[config.mk]
export PLATFORM = ihp-sg13g2
export DESIGN_NAME = ber_window_monitor
export DESIGN_NICKNAME = d
export VERILOG_FILES = /design/src/rtl/ber_window_monitor_pkg.sv /design/src/rtl/ber_window_monitor_sat_accum.sv /design/src/rtl/ber_window_monitor.sv
export SDC_FILE = /design/constraint.sdc
export NUM_CORES = 1
export LEC_CHECK = 0
export BUFFER_PORTS_ARGS = -buffer_cell sg13g2_buf_4
export CAP_MARGIN = 20
export CORE_MARGIN = 17
export CORE_UTILIZATION = 30
export DETAILED_ROUTE_END_ITERATION = 10
export HOLD_SLACK_MARGIN = 0.12
export PLACE_DENSITY = 0.51
export SYNTH_ARGS = -nofsm -noshare
export SYNTH_HDL_FRONTEND = slang
export SYNTH_SLANG_ARGS = --single-unit
[constraint.sdc]
create_clock -name clk -period 2.4 [get_ports clk]
set_input_delay 0.24 -clock clk [delete_from_list [all_inputs] [get_ports clk]]
set_output_delay 0.24 -clock clk [all_outputs]
set_load 0.02 [all_outputs]
[src/rtl/ber_window_monitor_pkg.sv]
// Shared types and default widths for the BER window monitor.
package ber_pkg;

    localparam int DEF_DATA_W   = 64;
    localparam int DEF_ERRCNT_W = 7;
    localparam int DEF_WIN_W    = 32;
    localparam int DEF_SUM_W    = 32;

    localparam logic [DEF_SUM_W-1:0] SUM_MAX = '1;

    typedef enum logic [1:0] {
        IDLE,
        WAIT_LOCK,
        MEASURE,
        REPORT
    } berState_t;

endpackage

[src/rtl/ber_window_monitor_sat_accum.sv]
// Saturating accumulator: sum sticks at all-ones instead of wrapping.
module sat_accum #(
    parameter int W     = 32,
    parameter int ADD_W = 7
) (
    input  logic             clk,
    input  logic             reset,
    input  logic             clr,
    input  logic             en,
    input  logic [ADD_W-1:0] addend,
    output logic [W-1:0]     sum
);

    // One extra bit is enough to detect overflow since addend is narrower than sum.
    logic [W:0] wide;
    assign wide = {1'b0, sum} + {{(W + 1 - ADD_W){1'b0}}, addend};

    always_ff @(posedge clk or negedge reset) begin
        if (!reset) begin
            sum <= '0;
        end else if (clr) begin
            sum <= '0;
        end else if (en) begin
            sum <= wide[W] ? {W{1'b1}} : wide[W-1:0];
        end
    end

endmodule

[src/rtl/ber_window_monitor.sv]
// Accumulates per-word bit-error statistics over a programmable window of
// aligned words and presents one record per window on a valid/ready port.
module ber_window_monitor
    import ber_pkg::*;
#(
    parameter int DATA_W   = DEF_DATA_W,
    parameter int ERRCNT_W = DEF_ERRCNT_W,
    parameter int WIN_W    = DEF_WIN_W,
    parameter int SUM_W    = DEF_SUM_W
) (
    input  logic                clk,
    input  logic                reset,
    input  logic                aligned,
    input  logic [ERRCNT_W-1:0] err_count,
    input  logic [DATA_W-1:0]   err_bits,
    input  logic [WIN_W-1:0]    win_len,
    input  logic                start,
    input  logic                stop,
    input  logic                cont,
    output logic                busy,
    output logic                stat_valid,
    input  logic                stat_ready,
    output logic [WIN_W-1:0]    stat_words,
    output logic [SUM_W-1:0]    stat_errs,
    output logic [WIN_W-1:0]    stat_err_words,
    output logic [ERRCNT_W-1:0] stat_max_err,
    output logic [DATA_W-1:0]   stat_lane_mask,
    output logic                stat_unlock,
    output logic                overflow
);

    localparam logic [WIN_W-1:0] ONE = {{(WIN_W - 1){1'b0}}, 1'b1};

    berState_t state, stateNext;

    logic [WIN_W-1:0]    effLen;
    logic [WIN_W-1:0]    words;
    logic [WIN_W-1:0]    wordsInc;
    logic [WIN_W-1:0]    errWords;
    logic [ERRCNT_W-1:0] maxErr;
    logic [DATA_W-1:0]   laneMask;
    logic [SUM_W-1:0]    errSum;
    logic                unlockFlag;

    logic countWord;
    logic clrAcc;
    logic latchLen;
    logic setUnlock;

    assign wordsInc = words + ONE;
    assign busy     = (state == WAIT_LOCK) || (state == MEASURE);

    always_comb begin
        stateNext = state;
        countWord = 1'b0;
        clrAcc    = 1'b0;
        latchLen  = 1'b0;
        setUnlock = 1'b0;
        case (state)
            IDLE: begin
                if (start) begin
                    latchLen  = 1'b1;
                    stateNext = WAIT_LOCK;
                end
            end
            WAIT_LOCK: begin
                clrAcc = 1'b1;
                if (stop) begin
                    stateNext = IDLE;
                end else if (aligned) begin
                    stateNext = MEASURE;
                end
            end
            MEASURE: begin
                // The closing word is counted in the same cycle it is seen.
                if (stop) begin
                    stateNext = REPORT;
                end else if (!aligned) begin
                    setUnlock = 1'b1;
                    stateNext = REPORT;
                end else begin
                    countWord = 1'b1;
                    if (wordsInc == effLen) begin
                        stateNext = REPORT;
                    end
                end
            end
            REPORT: begin
                if (cont) begin
                    latchLen  = 1'b1;
                    stateNext = WAIT_LOCK;
                end else begin
                    stateNext = IDLE;
                end
            end
            default: stateNext = IDLE;
        endcase
    end

    always_ff @(posedge clk or negedge reset) begin
        if (!reset) begin
            state  <= IDLE;
            effLen <= '0;
        end else begin
            state <= stateNext;
            if (latchLen) begin
                effLen <= (win_len == '0) ? ONE : win_len;
            end
        end
    end

    always_ff @(posedge clk or negedge reset) begin
        if (!reset) begin
            words      <= '0;
            errWords   <= '0;
            maxErr     <= '0;
            laneMask   <= '0;
            unlockFlag <= 1'b0;
        end else if (clrAcc) begin
            words      <= '0;
            errWords   <= '0;
            maxErr     <= '0;
            laneMask   <= '0;
            unlockFlag <= 1'b0;
        end else begin
            if (countWord) begin
                words    <= wordsInc;
                laneMask <= laneMask | err_bits;
                if (err_count != '0) begin
                    errWords <= errWords + ONE;
                end
                if (err_count > maxErr) begin
                    maxErr <= err_count;
                end
            end
            if (setUnlock) begin
                unlockFlag <= 1'b1;
            end
        end
    end

    sat_accum #(
        .W     (SUM_W),
        .ADD_W (ERRCNT_W)
    ) errAccum (
        .clk    (clk),
        .reset  (reset),
        .clr    (clrAcc),
        .en     (countWord),
        .addend (err_count),
        .sum    (errSum)
    );

    // A new record may replace one being accepted this same cycle; otherwise it is dropped.
    always_ff @(posedge clk or negedge reset) begin
        if (!reset) begin
            stat_valid     <= 1'b0;
            stat_words     <= '0;
            stat_errs      <= '0;
            stat_err_words <= '0;
            stat_max_err   <= '0;
            stat_lane_mask <= '0;
            stat_unlock    <= 1'b0;
            overflow       <= 1'b0;
        end else if (state == REPORT) begin
            if (!stat_valid || stat_ready) begin
                stat_valid     <= 1'b1;
                stat_words     <= words;
                stat_errs      <= errSum;
                stat_err_words <= errWords;
                stat_max_err   <= maxErr;
                stat_lane_mask <= laneMask;
                stat_unlock    <= unlockFlag;
            end else begin
                overflow <= 1'b1;
            end
        end else if (stat_valid && stat_ready) begin
            stat_valid <= 1'b0;
        end
    end

endmodule
[ihp-sg13g2_excerpts/config.mk]
# From ihp-sg13g2/config.mk (excerpt)
# The design's config.mk overrides what is set with ?=.
export DONT_USE_CELLS += \
sg13g2_lgcp_1 \
sg13g2_sighold \
sg13g2_slgcp_1 \
sg13g2_dfrbp_2
export CORE_MARGIN ?= 17.5
export PLACE_DENSITY ?= 0.65
export MIN_ROUTING_LAYER    ?= Metal2
export MAX_ROUTING_LAYER    ?= Metal5
[ihp-sg13g2_excerpts/tech.lef]
# From ihp-sg13g2/lef/sg13g2_tech.lef (excerpt)
LAYER Metal2
  TYPE ROUTING ;
  DIRECTION VERTICAL ;
  PITCH 0.48 ;
  WIDTH 0.20 ;
END Metal2
LAYER Metal3
  TYPE ROUTING ;
  DIRECTION HORIZONTAL ;
  PITCH 0.42 ;
  WIDTH 0.20 ;
END Metal3
LAYER Metal4
  TYPE ROUTING ;
  DIRECTION VERTICAL ;
  PITCH 0.48 ;
  WIDTH 0.20 ;
END Metal4
LAYER Metal5
  TYPE ROUTING ;
  DIRECTION HORIZONTAL ;
  PITCH 0.42 ;
  WIDTH 0.20 ;
END Metal5
# From ihp-sg13g2/lef/sg13g2_stdcell.lef (excerpt)
SITE CoreSite
  CLASS CORE ;
  SIZE 0.48 BY 3.78 ;
END CoreSite
[ihp-sg13g2_excerpts/setRC.tcl]
# From ihp-sg13g2/setRC.tcl (excerpt)
# Resistance in kohm and capacitance in pF, per um of wire. Final timing uses extracted values instead.
set_layer_rc -layer Metal2 -resistance 2.53519E-03 -capacitance 1.69121E-04
set_layer_rc -layer Metal3 -resistance 1.54329E-03 -capacitance 1.82832E-04
set_layer_rc -layer Metal4 -resistance 6.31424E-04 -capacitance 1.66454E-04
set_layer_rc -layer Metal5 -resistance 6.84051E-04 -capacitance 8.57431E-05
set_wire_rc -signal -resistance 2.07259E-03 -capacitance 1.73072E-04
set_wire_rc -clock -resistance 2.48603E-03 -capacitance 1.44812E-04
[ihp-sg13g2_excerpts/cells.lib]
/* Parts of the Liberty data used for synthesis and timing (excerpt, values as in the source).
   Cells: for some kinds of gate, the type with the most total area after synthesis of run 1. Some
   cells of the worst setup path after synthesis of run 1 are included. Delay tables are given for
   some arcs of that path, cut to the rows and columns near its slews and loads. Where several
   tables fit an arc's edges, the slowest sets its delay; tables that set no delay on this path are
   left out. Other cells, attributes and tables are omitted. */
/* ihp-sg13g2/lib/sg13g2_stdcell_typ_1p20V_25C.lib */
library (sg13g2_stdcell_typ_1p20V_25C) {
  delay_model : table_lookup;
  capacitive_load_unit (1,pf);
  leakage_power_unit : "1pW";
  time_unit : "1ns";
  voltage_unit : "1V";
  nom_temperature : 25;
  nom_voltage : 1.2;
  operating_conditions (sg13g2_stdcell_typ_1p20V_25C) {
    process : 1;
    temperature : 25;
    voltage : 1.2;
  }
  lu_table_template (TIMING_DELAY_7x7ds1) {
    variable_1 : input_net_transition;
    variable_2 : total_output_net_capacitance;
  }
  cell (sg13g2_a21oi_1) {
    area : 9.072;
    cell_leakage_power : 114.477;
    pin (Y) {
      direction : "output";
      function : "!((A1*A2)+B1)";
    }
    pin (A1) {
      direction : "input";
      capacitance : 0.00301392;
    }
    pin (A2) {
      direction : "input";
      capacitance : 0.00304949;
    }
    pin (B1) {
      direction : "input";
      capacitance : 0.00287829;
    }
  }
  cell (sg13g2_and4_2) {
    area : 16.3296;
    pin (X) {
      direction : "output";
      function : "(A*B*C*D)";
      timing () {
        related_pin : "D";
        timing_sense : positive_unate;
        timing_type : combinational;
        cell_rise (TIMING_DELAY_7x7ds1) {
          index_1 ("0.0186, 0.0966");
          index_2 ("0.001, 0.0468");
          values ( \
            "0.16799, 0.266941", \
            "0.1966, 0.295924" \
          );
        }
      }
    }
    pin (A) {
      direction : "input";
      capacitance : 0.00237367;
    }
    pin (B) {
      direction : "input";
      capacitance : 0.00249258;
    }
    pin (C) {
      direction : "input";
      capacitance : 0.00249039;
    }
    pin (D) {
      direction : "input";
      capacitance : 0.0024971;
    }
  }
  cell (sg13g2_buf_4) {
    area : 14.5152;
    pin (X) {
      direction : "output";
      function : "A";
      timing () {
        related_pin : "A";
        timing_sense : positive_unate;
        timing_type : combinational;
        cell_rise (TIMING_DELAY_7x7ds1) {
          index_1 ("0.0186, 0.0966");
          index_2 ("0.001, 0.0936");
          values ( \
            "0.0708627, 0.146472", \
            "0.112562, 0.189354" \
          );
        }
      }
    }
    pin (A) {
      direction : "input";
      capacitance : 0.00370215;
    }
  }
  cell (sg13g2_buf_8) {
    area : 23.5872;
    pin (X) {
      direction : "output";
      function : "A";
      timing () {
        related_pin : "A";
        timing_sense : positive_unate;
        timing_type : combinational;
        cell_rise (TIMING_DELAY_7x7ds1) {
          index_1 ("0.0186, 0.0966, 0.174");
          index_2 ("0.001, 0.1872");
          values ( \
            "0.0558704, 0.128711", \
            "0.0936785, 0.167695", \
            "0.118276, 0.194256" \
          );
        }
      }
    }
    pin (A) {
      direction : "input";
      capacitance : 0.00856578;
    }
  }
  cell (sg13g2_dfrbpq_1) {
    area : 48.9888;
    cell_leakage_power : 510.516;
    pin (Q) {
      direction : "output";
      function : "IQ";
      timing () {
        related_pin : "CLK";
        timing_sense : non_unate;
        timing_type : rising_edge;
        cell_rise (TIMING_DELAY_7x7ds1) {
          index_1 ("0.0186, 0.0966");
          index_2 ("0.001, 0.0234");
          values ( \
            "0.156312, 0.221556", \
            "0.193883, 0.259702" \
          );
        }
      }
    }
    pin (CLK) {
      direction : "input";
      capacitance : 0.00276968;
    }
    pin (D) {
      direction : "input";
      capacitance : 0.00141962;
    }
    pin (RESET_B) {
      direction : "input";
      capacitance : 0.00508666;
    }
    ff (IQ,IQN) {
      clear : "RESET_B'";
      clocked_on : "CLK";
      next_state : "D";
    }
  }
  cell (sg13g2_mux2_1) {
    area : 18.144;
    cell_leakage_power : 246.339;
    pin (X) {
      direction : "output";
      function : "(!S*A0)+(S*A1)";
      timing () {
        related_pin : "S";
        timing_sense : negative_unate;
        timing_type : combinational;
        when : "(A0 * !A1)";
        cell_fall (TIMING_DELAY_7x7ds1) {
          index_1 ("0.0966, 0.174");
          index_2 ("0.001, 0.0234");
          values ( \
            "0.171992, 0.237997", \
            "0.193266, 0.259153" \
          );
        }
      }
    }
    pin (A0) {
      direction : "input";
      capacitance : 0.00278055;
    }
    pin (A1) {
      direction : "input";
      capacitance : 0.00288461;
    }
    pin (S) {
      direction : "input";
      capacitance : 0.00505031;
    }
  }
  cell (sg13g2_nand2_2) {
    area : 10.8864;
    pin (Y) {
      direction : "output";
      function : "!(A*B)";
      timing () {
        related_pin : "B";
        timing_sense : negative_unate;
        timing_type : combinational;
        cell_fall (TIMING_DELAY_7x7ds1) {
          index_1 ("0.0186, 0.0966, 0.174");
          index_2 ("0.001, 0.0468");
          values ( \
            "0.0335398, 0.133185", \
            "0.0573555, 0.170153", \
            "0.0707263, 0.201703" \
          );
        }
      }
    }
    pin (A) {
      direction : "input";
      capacitance : 0.00559162;
    }
    pin (B) {
      direction : "input";
      capacitance : 0.00571313;
    }
  }
  cell (sg13g2_nor2_1) {
    area : 7.2576;
    cell_leakage_power : 82.9235;
    pin (Y) {
      direction : "output";
      function : "!(A+B)";
    }
    pin (A) {
      direction : "input";
      capacitance : 0.00304068;
    }
    pin (B) {
      direction : "input";
      capacitance : 0.00291906;
    }
  }
  cell (sg13g2_nor4_1) {
    area : 10.8864;
    pin (Y) {
      direction : "output";
      function : "!(A+B+C+D)";
      timing () {
        related_pin : "D";
        timing_sense : negative_unate;
        timing_type : combinational;
        cell_rise (TIMING_DELAY_7x7ds1) {
          index_1 ("0.0186, 0.0966");
          index_2 ("0.001, 0.0234");
          values ( \
            "0.0712824, 0.340684", \
            "0.0957404, 0.36616" \
          );
        }
      }
    }
    pin (A) {
      direction : "input";
      capacitance : 0.00298675;
    }
    pin (B) {
      direction : "input";
      capacitance : 0.003003;
    }
    pin (C) {
      direction : "input";
      capacitance : 0.00297233;
    }
    pin (D) {
      direction : "input";
      capacitance : 0.00283259;
    }
  }
}
* Cells and area after synthesis of run 1, for the excerpt's cell types
** Cells by type
- dfrbpq_1 :: count 372, total area 18223.8 um2
- mux2_1 :: count 218, total area 3955.4 um2
- a21oi_1 :: count 120, total area 1088.6 um2
- nor2_1 :: count 136, total area 987.0 um2
- nor4_1 :: count 25, total area 272.2 um2
- buf_4 :: count 10, total area 145.2 um2
- buf_8 :: count 4, total area 94.3 um2
- nand2_2 :: count 2, total area 21.8 um2
- and4_2 :: count 1, total area 16.3 um2
- types not in the excerpt (29) :: count 678, total area 6635.1 um2
- total :: count 1566, total area 31439.8 um2

* Cell delays on the worst setup path before layout of run 1
No wires, ideal clock.
** Launch
- Path type :: register to register
- Clock arrival at the launching flip-flop :: 0.0000 ns
** Arcs
- dfrbpq_1 :: pins CLK->Q, edge in and out rise->rise, slew at the input 0.0000 ns, load 0.0087 pF, cell delay 0.1698 ns
- buf_8 :: pins A->X, edge in and out rise->rise, slew at the input 0.0467 ns, load 0.0223 pF, cell delay 0.0779 ns
- and4_1 :: pins A->X, edge in and out rise->rise, slew at the input 0.0259 ns, load 0.0039 pF, cell delay 0.1272 ns
- buf_4 :: pins A->X, edge in and out rise->rise, slew at the input 0.0426 ns, load 0.0144 pF, cell delay 0.0947 ns
- and4_1 :: pins C->X, edge in and out rise->rise, slew at the input 0.0328 ns, load 0.0087 pF, cell delay 0.1695 ns
- buf_8 :: pins A->X, edge in and out rise->rise, slew at the input 0.0610 ns, load 0.0179 pF, cell delay 0.0831 ns
- and3_1 :: pins B->X, edge in and out rise->rise, slew at the input 0.0245 ns, load 0.0039 pF, cell delay 0.1111 ns
- buf_4 :: pins A->X, edge in and out rise->rise, slew at the input 0.0361 ns, load 0.0150 pF, cell delay 0.0917 ns
- and4_2 :: pins D->X, edge in and out rise->rise, slew at the input 0.0331 ns, load 0.0122 pF, cell delay 0.1974 ns
- nand2_2 :: pins B->Y, edge in and out rise->fall, slew at the input 0.0601 ns, load 0.0220 pF, cell delay 0.0951 ns
- nor4_1 :: pins D->Y, edge in and out fall->rise, slew at the input 0.0827 ns, load 0.0051 pF, cell delay 0.1408 ns
- mux2_1 :: pins S->X, edge in and out rise->fall, slew at the input 0.1525 ns, load 0.0014 pF, cell delay 0.1886 ns
** End of the path
- Arrival :: 1.5468 ns
- Data required time :: 2.2782 ns
- Setup slack :: 0.7314 ns

==> results of run 1 <==
==> synth_stat cells, drive strengths merged <==
cell    instances  area [sq um]
dfrbpq        372         18220
mux2          218          3955
buf           144          1236
nor2          137         997.9
a21oi         121          1103
o21ai          69         626.0
nand2          60         442.7
nand3          56         508.0
inv            46         252.2
and2           43         390.1
nand4          38         413.7
nor3           37         350.2
and4           28         408.2
xnor2          28         406.4
nor4           27         315.7
a221oi         26         377.4
a21o           20         254.0
xor2           19         275.8
and3           17         215.9
nand2b         17         165.1
nor2b          12         108.9
or2            10         90.72
or4             7         101.6
nand3b          6         76.20
a22oi           4         43.39
mux4            2         76.20
or3             2         25.40
==> registers in the layout (all words and copies together), names as in the netlist <==
name	count
stat_errs	32
stat_unlock	1
overflow	1
stat_lane_mask	64
words	32
stat_words	32
unlockFlag	1
stat_valid	1
errAccum.sum	32
state	2
effLen	32
stat_max_err	7
maxErr	7
stat_err_words	32
laneMask	64
errWords	32
==> final timing paths <==
path	to	start	slack, ns	cells past startpoint
worst max-delay path	errAccum.sum[21]	err_count[6]	0.32	10
worst min-delay path	state[1]	aligned	0.16	3
worst max register to register	errAccum.sum[21]	errAccum.sum[5]	0.44	8
worst min register to register	laneMask[10]	laneMask[10]	0.28	2
max in group asynchronous	stat_valid	reset	1.30	5
min in group asynchronous	stat_err_words[9]	reset	0.36	2
==> final cells by class <==
| type | count | area [sq um] | area share |
|---|---|---|---|
| Sequential cell | 372 | 18220 | 0.4567 |
| Timing Repair Buffer | 569 | 7100 | 0.1779 |
| Inverter | 46 | 252.2 | 0.006321 |
| Clock inverter | 1 | 10.89 | 0.0002728 |
| Clock buffer | 57 | 2586 | 0.06480 |
| Multi-Input combinational cell | 1004 | 11730 | 0.2939 |
==> cell families (layout without fill, tap and decap cells) <==
group	after synthesis	count (layout)	synth area share
AND/OR/NAND/NOR	497	497	0.1466
XOR/XNOR	47	47	0.02170
multiplexers	220	220	0.1282
AO/OA/AOI/OAI	240	240	0.07646
buffers and inverters	190	673	0.04732
flip-flops	372	372	0.5796
==> per-stage QoR <==
stage          setup WS, ns  hold WS [ns]  instances
2_1_floorplan        0.7314        0.2617       1566
3_3_place_gp         0.3505        0.2729       1892
3_5_place_dp         0.3140        0.2750       1893
4_1_cts              0.3511        0.1250       2049
5_1_grt              0.2064        0.1237       2049
6_report             0.3204        0.1649       2049
==> power groups by stage <==
stage	Combinational, mW	Sequential (mW)	Clock, mW
6_report	3.97	10.4	5.35
4_1_cts	4.03	10.4	5.43
2_1_floorplan	2.08	10.6	0
3_5_place_dp	3.91	10.5	0
5_1_grt	4.33	10.5	5.65
3_3_place_gp	3.87	10.5	0
==> layer usage <==
| layer | share of wire | vias up | GRT usage |
|---|---|---|---|
| Metal1 | - | 6772 | - |
| Metal3 | 0.55 | 96 | 0.1438 |
| Metal5 | 0 | - | 0 |
| Metal2 | 0.44 | 6055 | 0.1447 |
| Metal4 | 0.0090 | 0 | 0.0004613 |
==> tightest hold or removal path, stage by stage <==
cell,delay (ns)
buf_4,0.06
nand2b_2,0.05
o21ai_1,0.06
==> metrics.csv, run 1 <==
stage,metric,value,unit
outcome,status,"complete, no violations",
power,switching power total,4.370,mW
floorplanning,Die Span X,357.7,um
setup_path,crit path kind,in -> reg,
power,Pint,15.36,mW
placement,Final HPWL DP,55.73,mm
clock_tree,Hold Buf Count CTS,98,
power,combinational cell fraction of total power,0.201,
floorplanning,# IOs,281,
cells_and_area,"commonest non-fill, non-tap cells in the layout","372 x dfrbpq_1, 280 x buf_4, 218 x mux2_1",
power,Reg power frac,0.528,
synth,number of synthesized register bits,372,
synth,synth unique cells,38,
sta,final setup vio count,0,
floorplanning,Die ar.,128000,sq um
grt,first-pass GRT wire length,106.9,mm
detailed_routing,Metal4 wire len,645,um
cells_and_area,area grow syn2layout,26.91,%
clock_tree,CTS tree,built,
setup_path,worst path required time,2.57,ns
setup_path,Crit path largest cell delay,0.37,ns
detailed_routing,DRC,0,
synth,syn nets,1676,
sta,Max transition margin,0.7942,
setup_path,"CP delay by family, top",buffers and inverters,
cells_and_area,ant diodes,0,
floorplanning,core box area,103800,sq um
detailed_routing,Via Count,12923,
clock_tree,Clock Latency Late Sink,0.28,ns
power,VDD IR-drop max,5797,uV
setup_path,CP max stage cell,dlygate4sd3_1,
cells_and_area,Final #Nets,2159,
floorplanning,# Taps,0,
setup_path,CP bufs+invs,4,
detailed_routing,Wirelength per Cell,34.95,um
power,P per Cell Area,494.6,nW/um^2
synth,Post-Synthesis Cells,1566,
cells_and_area,"commonest non-fill, non-tap cell in the layout",dfrbpq_1,
cells_and_area,post-route cell area,39900,sq um
placement,Port-buffer cells,280,
setup_path,CP max FO,8,
synth,Synth Area per Inst,20.08,sq um
clock_tree,Post-CTS Setup Repair Bufs,0,
detailed_routing,DRT antenna net count,0,
setup_path,Critical Path AT,2.25,ns
clock_tree,# resized after CTS,0,
floorplanning,row count,85,
cells_and_area,fillers,6247,
detailed_routing,Metal3 Wirelength,39.51,mm
sta,Slew @ Worst Pin,0.5160,ns
detailed_routing,wl on Metal2,31.46,mm
power,Net Sw Frac,0.2214,
detailed_routing,1st-iter DRT viols,544,
power,Tot Pwr,19.74,mW
floorplanning,Die Ht,357.7,um
sta,max-fanout violation count,0,
clock_tree,number of buffers created by CTS,56,
setup_path,worst-path cell chain,dlygate4sd3_1 > buf_4 > xnor2_1 > nor4_1 > o21ai_1 > a21oi_1 > buf_1 > buf_1 > and4_1 > nor3_1,
cells_and_area,layout cell share with drive strength beyond 1,0.1801,
sta,Fmax,0.4809,GHz
setup_path,CP endpoint kind,flip-flop,
run,max cap viols,0,
synth,"Cell Area, Synth",31440,sq um
clock_tree,clk slew on worst S/H paths,0.03,ns
sta,final hold vios,0,
detailed_routing,via density per instance,6.307,
grt,antenna violations before repair,0,
synth,sequential element share of the synthesized area,0.5796,
clock_tree,Max clock buf depth,3,
sta,RSZ-0062 raised after global routing,no,
grt,vias in the first global route,14045,
clock_tree,CTS H-tree depth,3,
min_path,Hold WC Path Type,in -> reg,
grt,Overflow after GRT,0,
grt,Tot GR Track Use,0.07248,
cells_and_area,final core occ,0.3844,
sta,Final Cycle Share,0.8665,
sta,Clock Skews,0.008429,ns
clock_tree,clk sinks,372,
placement,Placed Area,35700,sq um
clock_tree,Clk Tree Root Cell,buf_16,
sta,Pins Over Slew Limit,0,
power,Static Leak,4299,nW
setup_path,Critical Path Source Type,input pin,
grt,largest net degree at the start of global routing,9,
synth,Synthesis Warnings,1,
power,Clk pwr share,0.271,
sta,min cycle time layout,2.080,ns
placement,GPL Wtd Cong,0.5103,
floorplanning,Initial Util,0.3029,
detailed_routing,final WL,71.61,mm
sta,Setup TNS,0,ns
setup_path,"most used cell, CP",buf_1,
detailed_routing,TritonRoute pass-1 iters,4,
Power figures use the tool's default switching activity.
==> run 2: changes to the inputs <==
- ABC_AREA: unset -> 1
- ABC_CLOCK_PERIOD_IN_PS: unset -> 2400
==> run 2 against run 1 <==
  * The flow now finishes with violations (negative setup slack)
  * Core utilization is 3.5 points higher
  * Routed wire length is 2.9% lower
  * Fmax is 22% lower
  * Global-route usage is 0.19 points higher
  * Via count is 8.0% higher
  * Clock power is 0.7% lower
==> metrics.csv, run 2 <==
stage,metric,value,unit,change
sta,max-fanout violation count,0,,unchanged
cells_and_area,"commonest non-fill, non-tap cells in the layout","431 x nand2_1, 409 x buf_1, 367 x dfrbpq_1",,
sta,Setup WS post-layout,-0.2680,ns,-0.5885 ns
placement,Final HPWL DP,52.09,mm,-6.5%
floorplanning,Die ar.,122500,sq um,-4.2%
sta,min cycle time layout,2.668,ns,+0.5885 ns
floorplanning,Die Ht,350.1,um,-2.1%
power,Tot Pwr,19.90,mW,+0.82%
grt,Tot GR Track Use,0.07441,,+0.001934
min_path,Hold WC Path Type,in -> reg,,
synth,top-count cell post-synth,nand2_1,,
floorplanning,row count,83,,-2.4%
clock_tree,clk slew on worst S/H paths,0.03,ns,about the same
setup_path,CP endpoint kind,flip-flop,,
placement,post-place setup slack,-0.4001,ns,-0.7141 ns
synth,top-area cell type share of the netlist area,0.6081,,+0.02850
cells_and_area,final core occ,0.4191,,+0.03468
clock_tree,number of buffers created by CTS,56,,unchanged
synth,Yosys top cell by area,dfrbpq_1,,
setup_path,Critical Path Source Type,flip-flop,,
detailed_routing,1st-iter DRT viols,575,,+5.7%
detailed_routing,final WL,69.54,mm,-2.9%
clock_tree,clk sinks,372,,unchanged
outcome,status,"finished, violations left",,
grt,largest net degree at the start of global routing,9,,unchanged
clock_tree,Clk Tree Root Cell,buf_16,,
setup_path,Crit path largest cell delay,0.19,ns,-0.18 ns
setup_path,worst path required time,2.57,ns,about the same
sta,Slew @ Worst Pin,0.3523,ns,-0.1637 ns
sta,Pins Over Slew Limit,0,,unchanged
setup_path,"most used cell, CP",buf_1,,
run,max cap viols,0,,unchanged
sta,Fmax,0.3748,GHz,-22%
setup_path,CP max FO,3,,-5
cells_and_area,Final Non-Filler Cells,2575,,+26%
detailed_routing,DRC,0,,unchanged
grt,first-pass GRT wire length,107.4,mm,+0.53%
synth,sequential element share of the synthesized area,0.6081,,+0.02850
power,VDD IR-drop max,10690,uV,+84%
power,Static Leak,3894,nW,-9.4%
sta,Fin Hold WS,0.1790,ns,+0.01407 ns
floorplanning,Die Span X,350.1,um,-2.1%
grt,antenna violations before repair,0,,unchanged
cells_and_area,Largest regs,"laneMask: 64 flops, stat_lane_mask: 64 flops",,
cells_and_area,ant diodes,0,,unchanged
sta,final hold vios,0,,unchanged
synth,Synthesis Warnings,1,,unchanged
detailed_routing,Wirelength per Cell,27.00,um,-23%
detailed_routing,Via Count,13959,,+8.0%
synth,synth unique cells,29,,-24%
placement,placed insts,2298,,+21%
cells_and_area,"commonest non-fill, non-tap cell in the layout",nand2_1,,
placement,Port-buffer cells,280,,unchanged
grt,Overflow after GRT,0,,unchanged
sta,Clock Skews,0.006768,ns,-0.001661 ns
power,P per Cell Area,479.9,nW/um^2,-3.0%
sta,Max transition margin,0.8595,,+0.06529
synth,"Primary FF master, synth",dfrbpq_1,,
synth,Post-Synthesis Cells,1772,,+13%
placement,GPL Wtd Cong,0.5205,,+2.0%
cells_and_area,layout cell share with drive strength beyond 1,0.2117,,+0.03156
sta,final setup vio count,40,,+40
setup_path,CP max stage cell,dfrbpq_2,,
floorplanning,core box area,98940,sq um,-4.7%
synth,Commonest cells post-synth,"506 x nand2_1, 372 x dfrbpq_1, 226 x o21ai_1",,
clock_tree,Max clock buf depth,3,,unchanged
detailed_routing,TritonRoute pass-1 iters,4,,unchanged
outcome,failing checks,negative setup slack,,
synth,"Cell Area, Synth",29970,sq um,-4.7%
detailed_routing,DRT antenna net count,0,,unchanged
cells_and_area,area grow syn2layout,38.37,%,
grt,vias in the first global route,15144,,+7.8%
floorplanning,# Taps,0,,unchanged
sta,Final Cycle Share,1.112,,+0.2452
floorplanning,# IOs,281,,unchanged
clock_tree,Clock Latency Late Sink,0.29,ns,about the same
synth,number of synthesized register bits,372,,unchanged
synth,syn nets,1882,,+12%
sta,RSZ-0062 raised after global routing,yes,,
clock_tree,CTS H-tree depth,3,,unchanged
cells_and_area,Final #Nets,2685,,+24%
synth,dominant cells by area after synthesis,"dfrbpq_1 61%, nand2_1 12%, o21ai_1 6.8%, inv_1 3.7%, a21oi_1 2.3%",,
detailed_routing,via density per instance,5.421,,-14%
setup_path,Critical Path AT,2.84,ns,+0.59 ns
setup_path,crit path kind,reg -> reg,,
synth,Synth Area per Inst,16.91,sq um,-16%
clock_tree,CTS tree,built,,
floorplanning,Initial Util,0.3029,,about the same
run 2: routing by layer:
| metal | routed length [um] | track usage | share of wire | vias up |
|---|---|---|---|---|
| Metal3 | 31600 | 0.1236 | 0.45 | 147 |
| Metal2 | 36960 | 0.1777 | 0.53 | 6222 |
| Metal1 | - | - | - | 7590 |
| Metal4 | 973 | 0.001372 | 0.014 | 0 |
| Metal5 | 0 | 0 | 0 | - |
run 2: path summary, 6_finish.rpt:
path | startpoint | to | slack, ns | cells after the start
worst min register to register | words[29] | words[29] | 0.28 | 2
worst max register to register | errAccum.sum[1] | errAccum.sum[6] | -0.27 | 33
worst max-delay path | errAccum.sum[1] | errAccum.sum[6] | -0.27 | 33
worst min-delay path | err_bits[4] | laneMask[4] | 0.18 | 3
max in group asynchronous | reset | stat_errs[11] | 1.35 | 5
min in group asynchronous | reset | words[8] | 0.35 | 2
run 2: what timing repair did:
action | in CTS | in global routing
hold buffers | 91 | 0
pin swaps | 36 | 36
setup endpoints to repair | 39 | 57
setup buffers | 166 | 24
endpoints found under the hold margin | 91 | 0
resized for setup | 80 | 60
run 2: where the power goes:
group          internal (mW)  total [mW]  switching, mW
logic                   1.75        4.01           2.26
clock network           3.46        5.31           1.85
registers               10.1        10.6          0.459
total                   15.3        19.9           4.57
run 2: cell families (layout without fill, tap and decap cells):
| group | count (synthesis) | after routing | share of synthesized area |
|---|---|---|---|
| AOI/OAI and AO/OA | 310 | 310 | 0.09481 |
| and+or+nand+nor | 715 | 715 | 0.1882 |
| muxes | 36 | 36 | 0.02186 |
| DFF | 372 | 372 | 0.6081 |
| xor gates and xnor gates | 49 | 49 | 0.02373 |
| buffers and inverters | 290 | 1093 | 0.06321 |
run 2: layout make-up:
cell class                 count  area [sq um]
sequential                   372         18230
fill                        5954         57470
clock buffer                  57          2586
timing repair buffer         830          9232
multi-input combinational   1110         10260
clock inverter                 1         10.89
inverter                     205          1147
run 2: worst max-delay path: cells and delay by family, from the launching register on:
kind	cells	cell delay, ns
XOR/XNOR	1	0.12
buffers and inverters	21	1.41
flip-flops	1	0.19
AO/OA/AOI/OAI	3	0.34
AND/OR/NAND/NOR	8	0.48
run 2: stage by stage:
| step | TNS, ns | instance area, sq um |
|---|---|---|
| 2_1_floorplan | -7.531 | 30020 |
| 4_1_cts | -6.345 | 41480 |
| 5_1_grt | -21.12 | 41470 |
| 3_5_place_dp | -9.369 | 35840 |
| 3_3_place_gp | -7.711 | 35840 |
| 6_report | -7.870 | 41470 |
==> run 3: changes to the inputs <==
- MAX_ROUTING_LAYER: unset -> Metal4
==> run 3 against run 2 <==
  * Fmax down 0.64%
  * Core utilization about the same
  * First-iteration DRC count increased by 7.8%
  * Count of clock-buffer cells in the layout did not move
  * Highest routed layer unchanged
  * Critical endpoint unchanged
  * Die area did not move
  * The run still ends with negative setup slack unresolved
==> metrics.csv, run 3 (synthesis results as in run 2) <==
stage,metric,value,unit,change
floorplanning,core box area,98940,sq um,unchanged
setup_path,crit path kind,reg -> reg,,
placement,placed insts,2298,,unchanged
floorplanning,row count,83,,unchanged
setup_path,Crit path largest cell delay,0.19,ns,about the same
grt,first-pass GRT wire length,107.8,mm,+0.34%
detailed_routing,1st-iter DRT viols,620,,+7.8%
detailed_routing,Wirelength per Cell,27.11,um,+0.40%
sta,Final Cycle Share,1.119,,+0.007130
sta,Fmax,0.3724,GHz,-0.64%
sta,Setup TNS,-8.174,ns,-0.3037 ns
detailed_routing,DRC,0,,unchanged
power,VDD IR-drop max,10660,uV,-0.23%
placement,post-place setup slack,-0.4001,ns,unchanged
cells_and_area,Register Area,18230,sq um,unchanged
sta,final setup vio count,40,,unchanged
sta,RSZ-0062 raised after global routing,yes,,
setup_path,CP bufs+invs,21,,unchanged
setup_path,CP endpoint kind,flip-flop,,
outcome,status,"finished, violations left",,
placement,Placed Area,35840,sq um,unchanged
power,P per Cell Area,479.4,nW/um^2,about the same
cells_and_area,"commonest non-fill, non-tap cell in the layout",nand2_1,,
setup_path,Critical Path Source Type,flip-flop,,
setup_path,worst path required time,2.57,ns,about the same
sta,Setup WS post-layout,-0.2852,ns,-0.01711 ns
clock_tree,clk sinks,372,,unchanged
placement,GPL Wtd Cong,0.6480,,+24%
setup_path,CP max stage cell,dfrbpq_2,,
sta,max-fanout violation count,0,,unchanged
cells_and_area,"commonest non-fill, non-tap cells in the layout","424 x nand2_1, 408 x buf_1, 367 x dfrbpq_1",,
grt,vias in the first global route,15314,,+1.1%
detailed_routing,Metal3 Wirelength,31.68,mm,+0.25%
cells_and_area,Final Non-Filler Cells,2577,,+0.078%
run,max cap viols,0,,unchanged
grt,antenna violations before repair,0,,unchanged
setup_path,CP max FO,3,,unchanged
clock_tree,clk slew on worst S/H paths,0.03,ns,about the same
detailed_routing,final WL,69.87,mm,+0.47%
setup_path,"CP delay by family, top",buffers and inverters,,
clock_tree,number of buffers created by CTS,56,,unchanged
placement,Port-buffer cells,280,,unchanged
sta,min cycle time layout,2.685,ns,+0.01711 ns
power,Static Leak,3892,nW,about the same
cells_and_area,Largest regs,"laneMask: 64 flops, stat_lane_mask: 64 flops",,
detailed_routing,Metal4 wire len,855,um,-12%
setup_path,Critical Path AT,2.85,ns,about the same
placement,Final HPWL DP,52.09,mm,unchanged
cells_and_area,layout cell share with drive strength beyond 1,0.2150,,+0.003328
floorplanning,Die Span X,350.1,um,unchanged
floorplanning,Initial Util,0.3029,,unchanged
setup_path,"most used cell, CP",buf_1,,
cells_and_area,ant diodes,0,,unchanged
grt,largest net degree at the start of global routing,9,,unchanged
clock_tree,Max clock buf depth,3,,unchanged
sta,final hold vios,0,,unchanged
power,Tot Pwr,19.89,mW,about the same
cells_and_area,area grow syn2layout,38.47,%,about the same
detailed_routing,TritonRoute pass-1 iters,4,,unchanged
clock_tree,Clk Tree Root Cell,buf_16,,
detailed_routing,Via Count,14005,,+0.33%
clock_tree,Clock Latency Late Sink,0.29,ns,about the same
cells_and_area,post-route cell area,41500,sq um,about the same
cells_and_area,fillers,5954,,unchanged
clock_tree,CTS H-tree depth,3,,unchanged
cells_and_area,Final #Nets,2687,,+0.074%
detailed_routing,wl on Metal2,37.33,mm,+1.0%
floorplanning,Die Ht,350.1,um,unchanged
sta,Slew @ Worst Pin,0.3523,ns,+0.00006652 ns
min_path,Hold WC Path Type,in -> reg,,
sta,Clock Skews,0.006148,ns,-0.0006197 ns
cells_and_area,Multi-input gate area,10280,sq um,+0.25%
floorplanning,# IOs,281,,unchanged
floorplanning,Die ar.,122500,sq um,unchanged
detailed_routing,DRT antenna net count,0,,unchanged
sta,Max transition margin,0.8595,,about the same
grt,Overflow after GRT,0,,unchanged
detailed_routing,via density per instance,5.435,,+0.25%
floorplanning,# Taps,0,,unchanged
clock_tree,CTS tree,built,,
grt,Tot GR Track Use,0.1026,,+0.02815
sta,Pins Over Slew Limit,0,,unchanged
outcome,failing checks,negative setup slack,,
[run 3: cell count changes in the layout (fill, tap and decap cells not counted)]
cell,previous run,this run
buf_2,35,39
inv_2,7,6
nand2_1,431,424
inv_1,196,197
nand2_2,92,99
buf_8,6,5
buf_1,409,408
[run 3: worst paths after layout]
kind                       depth (start not counted)  slack (ns)             from              end
max reg2reg                                       33       -0.29  errAccum.sum[1]  errAccum.sum[6]
max in group asynchronous                          5        1.36            reset    stat_errs[10]
max                                               33       -0.29  errAccum.sum[1]  errAccum.sum[6]
min reg2reg                                        2        0.28        words[29]        words[29]
min                                                3        0.18      err_bits[1]      laneMask[1]
min in group asynchronous                          2        0.36            reset       effLen[16]
[run 3: what timing repair did]
| item | 4_1_cts | 5_1_grt |
|---|---|---|
| hold endpoints to repair | 91 | 0 |
| hold buffers | 91 | 0 |
| resized for setup | 80 | 68 |
| endpoints found under the setup margin | 39 | 57 |
| cloned | 0 | 0 |
| setup buffers | 166 | 24 |
| pin swaps | 36 | 33 |
[run 3: where the power goes]
part	switching [mW]	total, mW	internal [mW]
combinational	2.26	4.01	1.75
sequential	0.459	10.6	10.1
clock	1.85	5.31	3.46
total	4.57	19.9	15.3
[run 3: final cells by class]
type / instances / share of cell area
timing repair buffer: 832 / 0.2226
clock buffer: 57 / 0.06231
inverter: 205 / 0.02759
sequential: 372 / 0.4394
clock inverter: 1 / 0.0002624
multi-input combinational: 1110 / 0.2478
[run 3: through the flow]
step                      hold WS [ns]  utilization
after global placement          0.2764       0.3622
final                           0.1784       0.4194
after CTS                       0.1204       0.4193
after global routing            0.1227       0.4194
after detailed placement        0.2778       0.3622
after floorplan                 0.2679            -
[run 3: worst min-delay path: stages]
cell	delay, ns
buf_4	0.06
nand2_1	0.06
a21oi_1	0.07
[run 3: layer usage]
metal | part of all wire | up-vias | global-route usage
Metal3 | 0.45 | 168 | 0.1237
Metal2 | 0.53 | 6255 | 0.1775
Metal5 | 0 | - | -
Metal1 | - | 7582 | -
Metal4 | 0.012 | 0 | 0.001372
